### src/rtl/jk_excitation_counter.sv
// Loadable up/down counter built from JK flip-flops.
// J/K drive is decoded from the wanted next state through the JK excitation table.
// A sticky self-check compares the JK characteristic result against that wanted state.
module jk_excitation_counter #(
    parameter int unsigned WIDTH = 4
) (
    input  logic             Clk,
    input  logic             rst,
    input  logic             en,
    input  logic             up,
    input  logic             load,
    input  logic [WIDTH-1:0] D,
    output logic [WIDTH-1:0] Q,
    output logic [WIDTH-1:0] J,
    output logic [WIDTH-1:0] K,
    output logic             tc,
    output logic             err
);

    localparam logic [WIDTH-1:0] ALL_ONES = '1;
    localparam logic [WIDTH-1:0] ONE      = WIDTH'(1);

    logic [WIDTH-1:0] next_state;
    logic [WIDTH-1:0] jk_next;
    logic             check_fail;

    // Wanted next state: load beats count, count beats hold
    always_comb begin
        next_state = Q;
        if (load) begin
            next_state = D;
        end else if (en) begin
            if (up) begin
                next_state = Q + ONE;
            end else begin
                next_state = Q - ONE;
            end
        end
    end

    // Excitation table with don't-cares resolved to 0, so J=K=1 never occurs
    always_comb begin
        J = ~Q & next_state;
        K = Q & ~next_state;
    end

    // JK characteristic equation; this is the only path into the state register
    always_comb begin
        jk_next    = (J & ~Q) | (~K & Q);
        check_fail = (jk_next != next_state);
    end

    // Terminal count flags the cycle whose edge wraps the counter
    always_comb begin
        tc = 1'b0;
        if (en && !load) begin
            tc = up ? (Q == ALL_ONES) : (Q == '0);
        end
    end

    // State register: one JK flip-flop per bit
    always_ff @(posedge Clk or negedge rst) begin
        if (!rst) begin
            Q <= '0;
        end else begin
            Q <= jk_next;
        end
    end

    // Sticky excitation-check failure; only reset clears it
    always_ff @(posedge Clk or negedge rst) begin
        if (!rst) begin
            err <= 1'b0;
        end else if (check_fail) begin
            err <= 1'b1;
        end
    end

endmodule

### config.mk
export PLATFORM = ihp-sg13g2
export DESIGN_NAME = jk_excitation_counter
export DESIGN_NICKNAME = d
export VERILOG_FILES = /design/src/rtl/jk_excitation_counter.sv
export SDC_FILE = /design/constraint.sdc
export NUM_CORES = 1
export LEC_CHECK = 0
export ABC_CLOCK_PERIOD_IN_PS = 1000
export BUFFER_PORTS_ARGS = -buffer_cell sg13g2_buf_2
export CAP_MARGIN = 30
export CORE_AREA = 20 20 83 86
export DETAILED_ROUTE_END_ITERATION = 8
export DIE_AREA = 0 0 103 106
export HOLD_SLACK_MARGIN = 0.06
export PLACE_DENSITY = 0.44
export SETUP_SLACK_MARGIN = 0.1
export SYNTH_ARGS = -nofsm -noshare
export SYNTH_HDL_FRONTEND = slang
export SYNTH_SLANG_ARGS = --single-unit
### constraint.sdc
create_clock -name Clk -period 1 [get_ports Clk]
set_clock_uncertainty 0.1 [all_clocks]
set_input_delay 0.05 -clock Clk [delete_from_list [all_inputs] [get_ports Clk]]
set_output_delay 0.05 -clock Clk [all_outputs]
set_load 0.005 [all_outputs]
* Word-level counts from Yosys, hierarchy flattened
Cells that the tools add are included. Widths: inputs -> output; s select.
Cells by class: equality and inequality tests 2, bitwise operators 8, divide/modulo/power cells 0, add/subtract/negate cells 2, magnitude comparators 0, reduce and logical (&&, ||, !) cells 3, mux-type cells 5, shifts and indexed selects 0, multiply operators 0
Operators with widths (count):
- $and 4x4->4 | 4
- $mux 4 | 3
- $not 4->4 | 3
- $add 4x1->4 const B | 1
- $eq 4x4->1 const B | 1
- $logic_not 4->1 | 1
- $ne 4x4->1 | 1
- $or 4x4->4 | 1
- $sub 4x1->4 const B | 1
- $mux 1 | 2
- $logic_and 1x1->1 | 1
- $logic_not 1->1 | 1
Storage, ports and cells: bits in read-only memories 0, RAM bits 0, output and inout bits 14, bits in registers 5, bits in latches 0, memories 0

* Longest topological paths before layout
Gate-level depths: netlist of run 1.
depth in word-level cells 10, gate-level depth with buffers 6

* Worst setup path after synthesis of run 1
No wires, ideal clock.
path kind reg-to-reg, start reg Q[0], end reg Q[2], path slack 0.082 ns, cell stages (with the launch flop) 5, path buffers 0, data arrival time 0.697 ns, cells stage by stage dfrbpq_1 -> and3_1 -> o21ai_1 -> xnor2_1 -> mux2_1
On the way: longest elaborated chain between the ends 9, elaborated cells between the ends (all ways) 12, classes of those cells add/sub: 2; mux: 3; bitwise: 7
RTL lines:
- start: declaration | line 13 | output logic [WIDTH-1:0] Q,
- start signal: assignment | line 66 | Q <= jk_next;
- $sub 4x1->4 or $add 4x1->4 (tied branches) | line 36, 34
- $mux 4 * | line 33 | if (up) begin
- $mux 4 * | line 32 | end else if (en) begin
- $mux 4 * | line 30 | if (load) begin
- $not 4->4 | line 44 | K = Q & ~next_state;
- $and 4x4->4 | line 44
- $not 4->4 | line 49 | jk_next = (J & ~Q) | (~K & Q);
- $and 4x4->4 | line 49
- $or 4x4->4 * | line 49
- via jk_next[2] | line 24 | logic [WIDTH-1:0] jk_next;
The timed path passes the listed nets; every way through them passes the cells marked *. A chain may end at the register's enable or synchronous reset.

* Worst setup path in the final report of run 1
start reg Q[1], end reg Q[2]
The elaborated chain is that of the path after synthesis.

==> results of run 1 <==
-- synth_stat cells --
library cell / count / area share, %
sg13g2_a21oi_1: 5 / 6.7
sg13g2_a22oi_1: 1 / 1.6
sg13g2_and2_1: 1 / 1.3
sg13g2_and3_1: 1 / 1.9
sg13g2_and4_1: 2 / 4.3
sg13g2_buf_1: 1 / 1.1
sg13g2_buf_2: 1 / 1.3
sg13g2_dfrbpq_1: 4 / 29
sg13g2_inv_1: 5 / 4.0
sg13g2_inv_2: 1 / 1.1
sg13g2_mux2_1: 1 / 2.7
sg13g2_nand2_1: 4 / 4.3
sg13g2_nand2b_1: 4 / 5.4
sg13g2_nor2_1: 6 / 6.5
sg13g2_nor2b_1: 2 / 2.7
sg13g2_nor3_1: 1 / 1.3
sg13g2_nor3_2: 2 / 4.9
sg13g2_nor4_2: 1 / 3.2
sg13g2_o21ai_1: 5 / 6.7
sg13g2_tielo: 1 / 1.1
sg13g2_xnor2_1: 4 / 8.6
-- per-stage QoR --
| stage | power, mW | hold slack, ns | worst slack [ns] | TNS [ns] | cell area [sq um] |
|---|---|---|---|---|---|
| 3_3_place_gp | 0.4379 | 0.1502 | 0.05838 | 0 | 870.9 |
| 6_report | 0.6093 | 0.01882 | -0.02950 | -0.1332 | 1085 |
| 4_1_cts | 0.5919 | 0.01414 | -0.02743 | -0.07413 | 1023 |
| 3_5_place_dp | 0.4382 | 0.1501 | 0.04670 | 0 | 870.9 |
| 2_1_floorplan | 0.3513 | 0.04701 | 0.1010 | 0 | 675.0 |
| 5_1_grt | 0.6531 | 0.02730 | -0.1132 | -0.8607 | 1085 |
-- power groups by stage --
| stage | combinational (mW) | clock, mW | sequential (mW) |
|---|---|---|---|
| floorplan | 0.0826 | 0 | 0.269 |
| global placement | 0.170 | 0 | 0.268 |
| detailed placement | 0.169 | 0 | 0.269 |
| CTS | 0.208 | 0.117 | 0.267 |
| global route | 0.251 | 0.132 | 0.270 |
| finish | 0.226 | 0.115 | 0.269 |
-- how the worst min path moves through the flow --
stage,cells past startpoint,end,startpoint
floorplan,0,Q[1],rst
global placement,3,Q[3],D[3]
detailed placement,3,Q[3],D[3]
CTS,3,Q[0],D[0]
global route,3,Q[0],D[0]
finish,3,Q[0],D[0]
-- cells by family (layout without fill, tap and decap cells) --
family                    Yosys count  in the layout  synth area share (%)
other                               1              1                 1.078
muxes                               1              1                 2.696
xor gates and xnor gates            4              4                 8.626
DFF                                 4              4                 29.11
and+or+nand+nor                    24             24                 35.85
AOI/OAI and AO/OA                  11             11                 15.09
buffers and inverters               8             47                 7.548
-- layer usage --
layer	vias to the layer above	share of wire [%]	track usage [%]
Metal4	0	0.40	0
Metal1	255	-	-
Metal2	191	50	5.977
Metal5	-	0	0
Metal3	4	49	4.740
-- worst min-delay path: cells and delay by family --
kind	cells	cell delay [ns]
AOI/OAI and AO/OA	1	0.07
buffers and inverters	1	0.06
and+or+nand+nor	1	0.03
-- area by class of cell --
cell class,count,area (sq um)
Fill cell,278,2689
Multi-Input combinational cell,40,439.1
Timing Repair Buffer,37,368.3
Sequential cell,4,201.4
Clock buffer,4,34.47
Inverter,6,34.47
Tie cell,1,7.258
-- timing repair --
| action | in CTS | in global routing |
|---|---|---|
| setup buffers | 6 | 4 |
| setup endpoints to repair | 10 | 11 |
| pin swaps | 6 | 8 |
| gates resized for setup | 5 | 5 |
| endpoints found under the hold margin | 7 | 1 |
==> metrics.txt, run 1 <==
number of tap cells inserted=0; detailed-router iteration count before antenna repair=4; first-pass GRT wire length=2.966 mm; Post-Synthesis Mean Instance Area=12.70 sq um; launch point of the worst path=Q[1]; worst-path cell chain=and3_1 -> o21ai_1 -> buf_1 -> buf_2 -> xnor2_1 -> mux2_1; unrepaired setup endpoints after global routing=true; distinct cell type count after synthesis=21; Layout Nets=102; max frequency=971.3 MHz; residual DRC count=0; net count of the mapped netlist=62; post-synthesis to final-layout area growth=61.19%; Buffers & Inverters on Critical Path=2; number of hold-slack violations in the final timing report=0; number of flip-flops in the largest register=4; number of H-tree levels=1; commonest non-fill, non-tap cells in the layout=25 x sg13g2_buf_2, 11 x sg13g2_buf_1, 5 x sg13g2_o21ai_1, 5 x sg13g2_inv_1, 5 x sg13g2_nor2_1; fraction of power consumed by sequential logic=44.1%; CP max stage cell=sg13g2_dfrbpq_2; delay of the slowest cell on the worst path=0.22 ns; clock tree sinks=4; worst-path fanout max=7; Slew @ Worst Pin=0.1305 ns; crit path capture=Q[2]; number of buffers inserted by hold repair at cts=3; height of the die=106 microns; proportion of layout cells with a drive suffix above 1=41.30%; Diodes inserted=0; average routed wire per standard cell=21.83 microns; required time of the critical path=0.93 ns; vias after detailed routing=450; capturing element type of the critical path=flop; Buffers on Ports=21; power density relative to cell area=561.5 nW/um^2; DRT iter0 DRCs=25; Metal4 Wirelength=8 microns; wire length on Metal3=989 microns; run status=complete, but fails checks; net switching power of the design=0.1660 mW; Gate Count Post-Synth=53; setup violation total in the final timing report=7; Initial Util=17.84%; Num CTS Buffers=3; number of max-fanout violations in the final report=0; most flop-heavy register=Q; clock transition at the register clock pins on the worst setup and hold paths after CTS=0.03 ns; hpwl dp=1.530 mm; WP data arrival=0.96 ns; Largest delay share family, worst path=flip-flops; Yosys warning count=1; share of total power in combinational logic=37.1%; post-placement cell count=75; class of the tightest hold or removal check=input pin to flop; Total GRT Usage=2.639%; final wirelength=2.008 mm; LEAKAGE=171.0 nW; vias per cell=4.891; category of the most critical setup path=flop to flop; Top Ports=23; peak supply drop=2.649 mV; proportion of synthesized chip area in sequential cells=29.11%; critical register-to-register path endpoint=Q[2]; core box area=3774 sq um; time the final worst path needs with I/O delays and setup=1.030 ns; total gr overflow=0; number of rows in the core area=16; count of placed standard cells in the final layout, fillers left out=92; Top Registers=Q (4); Max Root-Sink Buffers=2; Metal2 wire length=1.010 mm; post-route ant nets=0; largest net degree at the start of global routing=8; MaxCap Viol Count=0; reg2reg path depth=6; internal reg-to-reg setup slack=-0.03 ns; last weighted congestion value of the routability-driven placer=0.5277; die width=103 microns; PnR worst setup slack=-0.02950 ns; synthesis-stage register bit count=4; vias in the first global route=489; later-pin clock latency in the skew report=0.14 ns; switching power as a share of total power=27.24%; violated checks=setup timing; most common cell after layout, fill and taps aside=sg13g2_buf_2; area of the mapped netlist=673.1 sq um; floorplan die area=10920 sq um; pins over their slew limit=0; clock tree from TritonCTS=built; Clk Tree Root Cell=sg13g2_buf_2; origin of the critical flop-to-flop path=Q[1]; instance count on the critical path=6; Final Cycle Share=103.0%; fraction of the core area covered by cells at the end of the flow=28.75%; sort of element at the start of the critical path=flop; cell-internal power=0.4432 mW; fraction of power consumed by the clock network=18.8%; antenna violations before repair=0; headroom to the max-slew limit=94.79%
(Power assumes the default switching activity.)
==> inputs of run 2 (changes only) <==
--- a/config.mk
+++ b/config.mk
@@ -5,7 +5,7 @@
 export SDC_FILE = /design/constraint.sdc
 export NUM_CORES = 1
 export LEC_CHECK = 0
-export ABC_CLOCK_PERIOD_IN_PS = 1000
+export ABC_CLOCK_PERIOD_IN_PS = 1100
 export BUFFER_PORTS_ARGS = -buffer_cell sg13g2_buf_2
 export CAP_MARGIN = 30
 export CORE_AREA = 20 20 83 86
==> constraint.sdc (replaced) <==
create_clock -name Clk -period 1.1 [get_ports Clk]
set_clock_uncertainty 0.1 [all_clocks]
set_input_delay 0.055 -clock Clk [delete_from_list [all_inputs] [get_ports Clk]]
set_output_delay 0.055 -clock Clk [all_outputs]
set_load 0.005 [all_outputs]
==> run 2 against run 1 <==
Effect of this change: the run now ends clean; critical path depth shrank 1; power down 15%; via count fell by 0.89%; die area is the same; sequential share of layout area is 0.64 points higher; wire length fell by 7.5%; final cell count shrank 4.3%; sequential power is 8.2% lower; non-clock buffer count decreased by 3; clock power decreased by 23%; setup slack better by 0.12 ns; global-route usage is 0.067 points lower.
==> metrics.txt, run 2 (synthesis results as in run 1) <==
run status=finished, final reports clean; commonest non-fill, non-tap cells in the layout=26 x sg13g2_buf_2, 6 x sg13g2_nor2_1, 6 x sg13g2_buf_1; most common cell after layout, fill and taps aside=sg13g2_buf_2; number of H-tree levels=1 (unchanged); vias per cell=5.068 (+3.6%); LEAKAGE=173.1 nW (+1.2%); vias after detailed routing=446 (-0.89%); fraction of power consumed by the clock network=16.9% (-1.9 points); Total GRT Usage=2.572% (-0.067 points); sort of element at the start of the critical path=flop; Num CTS Buffers=3 (unchanged); Clk Tree Root Cell=sg13g2_buf_2; clock tree sinks=4 (unchanged); reg2reg path depth=6 (unchanged); hpwl dp=1.513 mm (-1.1%); max frequency=989.6 MHz; switching power as a share of total power=26.58% (-0.66 points); total gr overflow=0 (unchanged); fraction of power consumed by sequential logic=47.5% (+3.4 points); final wirelength=1.858 mm (-7.5%); final instance area=1049 sq um (-3.3%); number of max-fanout violations in the final report=0 (unchanged); number of buffers inserted by hold repair at cts=4 (+1); Slew @ Worst Pin=0.1262 ns (-0.004343 ns); final total negative setup slack=0 ns (+0.1332 ns); Diodes inserted=0 (unchanged); internal reg-to-reg setup slack=0.12 ns (+0.15 ns); PnR worst setup slack=0.08945 ns (+0.1190 ns); proportion of layout cells with a drive suffix above 1=43.18% (+1.9 points); vias in the first global route=479 (-2.0%); height of the die=106 microns (unchanged); first-pass GRT wire length=2.973 mm (+0.24%); unrepaired setup endpoints after global routing=true; later-pin clock latency in the skew report=0.13 ns (about the same); Post-Place Cell Area=854.6 sq um (-1.9%); floorplan die area=10920 sq um (unchanged); post-synthesis to final-layout area growth=55.79%; worst-path cell chain=buf_2 -> xnor2_1 -> o21ai_1 -> and2_1 -> buf_2; pre-CTS worst setup slack=0.09168 ns (+0.04497 ns); cell repeated most along the worst path=sg13g2_buf_2; delay of the slowest cell on the worst path=0.20 ns (-0.02 ns); number of hold-slack violations in the final timing report=0 (unchanged); die width=103 microns (unchanged); number of tap cells inserted=0 (unchanged); critical register-to-register path endpoint=Q[3]; category of the most critical setup path=flop to output port; WP data arrival=0.86 ns (-0.10 ns); setup violation total in the final timing report=0 (-7); post-route ant nets=0 (unchanged); CP max stage cell=sg13g2_dfrbpq_2; Layout Nets=99 (-2.9%); antenna violations before repair=0 (unchanged); global routing Metal4 resource utilization=0% (unchanged); busiest layer in global routing=Metal2; DRT iter0 DRCs=19 (-24%); clock tree from TritonCTS=built; Top Ports=23 (unchanged); fraction of the core area covered by cells at the end of the flow=27.79% (-0.96 points); time the final worst path needs with I/O delays and setup=1.011 ns; number of rows in the core area=16 (unchanged); crit path capture=J[0]; pins over their slew limit=0 (unchanged); capturing element type of the critical path=output port; last weighted congestion value of the routability-driven placer=0.5292 (+0.28%); origin of the critical flop-to-flop path=Q[1]; share of total power in combinational logic=35.6% (-1.5 points); power density relative to cell area=496.2 nW/um^2 (-12%); average routed wire per standard cell=21.11 microns (-3.3%); residual DRC count=0 (unchanged); Max Root-Sink Buffers=2 (unchanged); clock transition at the register clock pins on the worst setup and hold paths after CTS=0.03 ns (about the same); global routing usage on Metal2=5.839% (-0.14 points); class of the tightest hold or removal check=input pin to flop; launch point of the worst path=Q[0]; net switching power of the design=0.1383 mW (-17%); detailed-router iteration count before antenna repair=4 (unchanged); Buffers on Ports=21 (unchanged); number of flip-flops in the largest register=4 (unchanged); Top Registers=Q (4); cell-internal power=0.3819 mW (-14%); core box area=3774 sq um (unchanged); MaxCap Viol Count=0 (unchanged); Final Cycle Share=91.87%; headroom to the max-slew limit=94.97% (+0.17 points); required time of the critical path=0.94 ns (about the same); worst-path fanout max=6 (-1); global routing usage on Metal3=4.608% (-0.13 points); largest net degree at the start of global routing=8 (unchanged); peak supply drop=1.908 mV (-28%); Initial Util=17.84% (unchanged); most flop-heavy register=Q
==> run 2: power groups by stage <==
stage	Sequential, mW	Clock [mW]	Combinational [mW]
floorplan	0.243	0	0.0750
global placement	0.247	0	0.145
detailed placement	0.249	0	0.143
CTS	0.247	0.0916	0.180
global route	0.251	0.101	0.207
finish	0.247	0.0880	0.185
==> run 2: worst max-delay path, delay by kind of cell, from the launching register on <==
family	cells	cell delay, ns
DFF	1	0.20
xor gates and xnor gates	1	0.10
and+or+nand+nor	1	0.11
buffers and inverters	2	0.17
AOI/OAI and AO/OA	1	0.14
==> run 2: how the worst min path moves through the flow <==
stage,startpoint,endpoint,cells past startpoint
2_1_floorplan,rst,Q[0],0
3_3_place_gp,D[3],Q[3],3
3_5_place_dp,D[3],Q[3],3
4_1_cts,load,Q[0],2
5_1_grt,load,Q[0],2
6_report,load,Q[0],2
==> run 2: through the flow <==
step / total power [mW] / hold WS [ns] / cells
4_1_cts: 0.5184 / 0.04429 / 86
5_1_grt: 0.5586 / 0.05723 / 88
6_report: 0.5204 / 0.05135 / 88
3_3_place_gp: 0.3913 / 0.1479 / 73
2_1_floorplan: 0.3180 / 0.05201 / 53
3_5_place_dp: 0.3917 / 0.1502 / 73
==> run 2: area by class of cell <==
cell class	count	area, sq um
multi-input combinational	40	435.5
tie	1	7.258
timing repair buffer	34	341.1
sequential	4	201.4
inverter	6	36.29
fill	281	2725
clock buffer	3	27.22
==> run 2: metal layers <==
layer,up-vias,wire [microns]
Metal5,-,0
Metal4,0,10
Metal3,2,961
Metal2,197,886
Metal1,247,-
==> run 2: repair_timing <==
action                                  4_1_cts  5_1_grt
resized for setup                             6        4
setup buffers                                 6        2
endpoints found under the hold margin         7        1
endpoints found under the setup margin        8       10
pin swaps                                     7        3
==> inputs of run 3 (changes only) <==
--- a/config.mk
+++ b/config.mk
@@ -8,11 +8,13 @@
 export ABC_CLOCK_PERIOD_IN_PS = 1100
 export BUFFER_PORTS_ARGS = -buffer_cell sg13g2_buf_2
 export CAP_MARGIN = 30
+export CELL_PAD_IN_SITES_DETAIL_PLACEMENT = 0
+export CELL_PAD_IN_SITES_GLOBAL_PLACEMENT = 1
 export CORE_AREA = 20 20 83 86
 export DETAILED_ROUTE_END_ITERATION = 8
 export DIE_AREA = 0 0 103 106
 export HOLD_SLACK_MARGIN = 0.06
-export PLACE_DENSITY = 0.44
+export PLACE_DENSITY = 0.55
 export SETUP_SLACK_MARGIN = 0.1
 export SYNTH_ARGS = -nofsm -noshare
 export SYNTH_HDL_FRONTEND = slang
==> run 3 against run 2 <==
Effect of this change: critical path depth is 1 higher; non-clock buffer count increased by 2; power up 0.44%; largest cell class unchanged; largest power group unchanged.
==> metrics.txt, run 3 (synthesis results as in run 1) <==
capturing element type of the critical path=flop; unrepaired setup endpoints after global routing=true; vias after detailed routing=459 (+2.9%); Buffers on Ports=21 (unchanged); number of rows in the core area=16 (unchanged); power density relative to cell area=497.5 nW/um^2 (+0.27%); headroom to the max-slew limit=93.28% (-1.7 points); clock transition at the register clock pins on the worst setup and hold paths after CTS=0.03 ns (about the same); PnR worst setup slack=0.07275 ns (-0.01670 ns); Hold Path Origin=D[1]; number of flip-flops in the largest register=4 (unchanged); number of max-fanout violations in the final report=0 (unchanged); internal reg-to-reg setup slack=0.07 ns (-0.05 ns); Slew @ Worst Pin=0.1686 ns (+0.04237 ns); Clk Tree Root Cell=sg13g2_buf_2; Num CTS Buffers=3 (unchanged); pins over their slew limit=0 (unchanged); floorplan die area=10920 sq um (unchanged); total gr overflow=0 (unchanged); Layout Nets=101 (+2.0%); run status=finished, final reports clean; required time of the critical path=1.02 ns (+0.08 ns); proportion of layout cells with a drive suffix above 1=42.22% (-0.96 points); Diodes inserted=0 (unchanged); instance count along the most critical hold path=5 (+3); worst-path fanout max=6 (unchanged); sink of the worst hold path=Q[1]; category of the most critical setup path=flop to flop; most flop-heavy register=Q; Total GRT Usage=2.678% (+0.11 points); post-route ant nets=0 (unchanged); Max Root-Sink Buffers=2 (unchanged); post-synthesis to final-layout area growth=56.07%; setup violation total in the final timing report=0 (unchanged); launch point of the worst path=Q[0]; storage element area=201.4 sq um (unchanged); number of tap cells inserted=0 (unchanged); filler cell count=281 (unchanged); pre-CTS worst setup slack=0.09499 ns (+0.003309 ns); class of the tightest hold or removal check=input pin to flop; WP data arrival=0.94 ns (+0.08 ns); number of H-tree levels=1 (unchanged); clock tree from TritonCTS=built; peak supply drop=1.557 mV (-18%); antenna violations before repair=0 (unchanged); Top Ports=23 (unchanged); clock tree sinks=4 (unchanged); critical register-to-register path endpoint=Q[2]; area used by multi-input combinational logic=439.1 sq um (+0.83%); hpwl dp=1.501 mm (-0.75%); die width=103 microns (unchanged); origin of the critical flop-to-flop path=Q[0]; later-pin clock latency in the skew report=0.14 ns (about the same); vias in the first global route=505 (+5.4%); average routed wire per standard cell=22.83 microns (+8.1%); commonest non-fill, non-tap cells in the layout=26 x sg13g2_buf_2, 9 x sg13g2_buf_1, 5 x sg13g2_o21ai_1, 5 x sg13g2_nor2_1; LEAKAGE=172.0 nW (-0.62%); time the final worst path needs with I/O delays and setup=1.027 ns (+0.01670 ns); height of the die=106 microns (unchanged); Final Cycle Share=93.39% (+1.5 points); max frequency=973.5 MHz (-1.6%); detailed-router iteration count before antenna repair=3 (-1); Initial Util=17.84% (unchanged); largest net degree at the start of global routing=9 (+1); MaxCap Viol Count=0 (unchanged); first-pass GRT wire length=3.088 mm (+3.9%); sort of element at the start of the critical path=flop; vias per cell=5.100 (+0.63%); residual DRC count=0 (unchanged); last weighted congestion value of the routability-driven placer=0.5242 (-0.94%); final total negative setup slack=0 ns (unchanged); Top Registers=Q (4); reg2reg path depth=6 (unchanged); core box area=3774 sq um (unchanged); final wirelength=2.055 mm (+11%); DRT iter0 DRCs=40 (+21); most common cell after layout, fill and taps aside=sg13g2_buf_2; number of hold-slack violations in the final timing report=0 (unchanged)
## run 3: how the worst max path moves through the flow
stage,slack [ns],end,depth (start not counted)
6_report,0.07,Q[2],6
5_1_grt,0.01,J[3],5
4_1_cts,0.08,J[0],5
3_5_place_dp,0.09,J[2],5
3_3_place_gp,0.12,K[2],5
2_1_floorplan,0.18,Q[2],4
## run 3: area by class of cell
class,instances,area share (%)
Clock buffer,3,2.591
Inverter,6,3.454
Multi-Input combinational cell,40,41.80
Sequential cell,4,19.17
Tie cell,1,0.6908
Timing Repair Buffer,36,32.30
## run 3: per-stage QoR
step / hold WS (ns) / instance area, sq um / std cells / utilization, % / power (mW)
final: 0.1091 / 1051 / 90 / 27.84 / 0.5226
after global routing: 0.1172 / 1051 / 90 / 27.84 / 0.5539
after CTS: 0.1005 / 1027 / 90 / 27.21 / 0.5149
after detailed placement: 0.1463 / 854.6 / 73 / 22.64 / 0.3914
after global placement: 0.1449 / 854.6 / 73 / 22.64 / 0.3922
after floorplan: 0.05201 / 673.1 / 53 / - / 0.3180
## run 3: repair_timing
| action | in CTS | in global routing |
|---|---|---|
| pin swaps | 5 | 4 |
| hold buffers | 4 | 0 |
| endpoints found under the hold margin | 7 | 0 |
| setup buffers | 10 | 0 |
| resized for setup | 4 | 6 |
| setup endpoints to repair | 9 | 10 |
## run 3: layer usage
layer   GRT usage [%]  up-vias  wire length [microns]
Metal5              0        -                      0
Metal4              0        0                      0
Metal3          4.641        0                   1010
Metal2          6.299      209                   1044
Metal1              -      250                      -
## run 3: worst max-delay path, stage by stage, from the launching register on
cell             delay [ns]
sg13g2_dfrbpq_2        0.22
sg13g2_and3_1          0.13
sg13g2_o21ai_1         0.08
sg13g2_buf_1           0.09
sg13g2_buf_1           0.07
sg13g2_xnor2_1         0.09
sg13g2_mux2_1          0.13
## run 3: power breakdown
part           total, mW  internal (mW)  switching, mW
sequential         0.248          0.225         0.0228
combinational      0.184         0.0987         0.0856
clock             0.0907         0.0532         0.0373
total              0.523          0.377          0.146
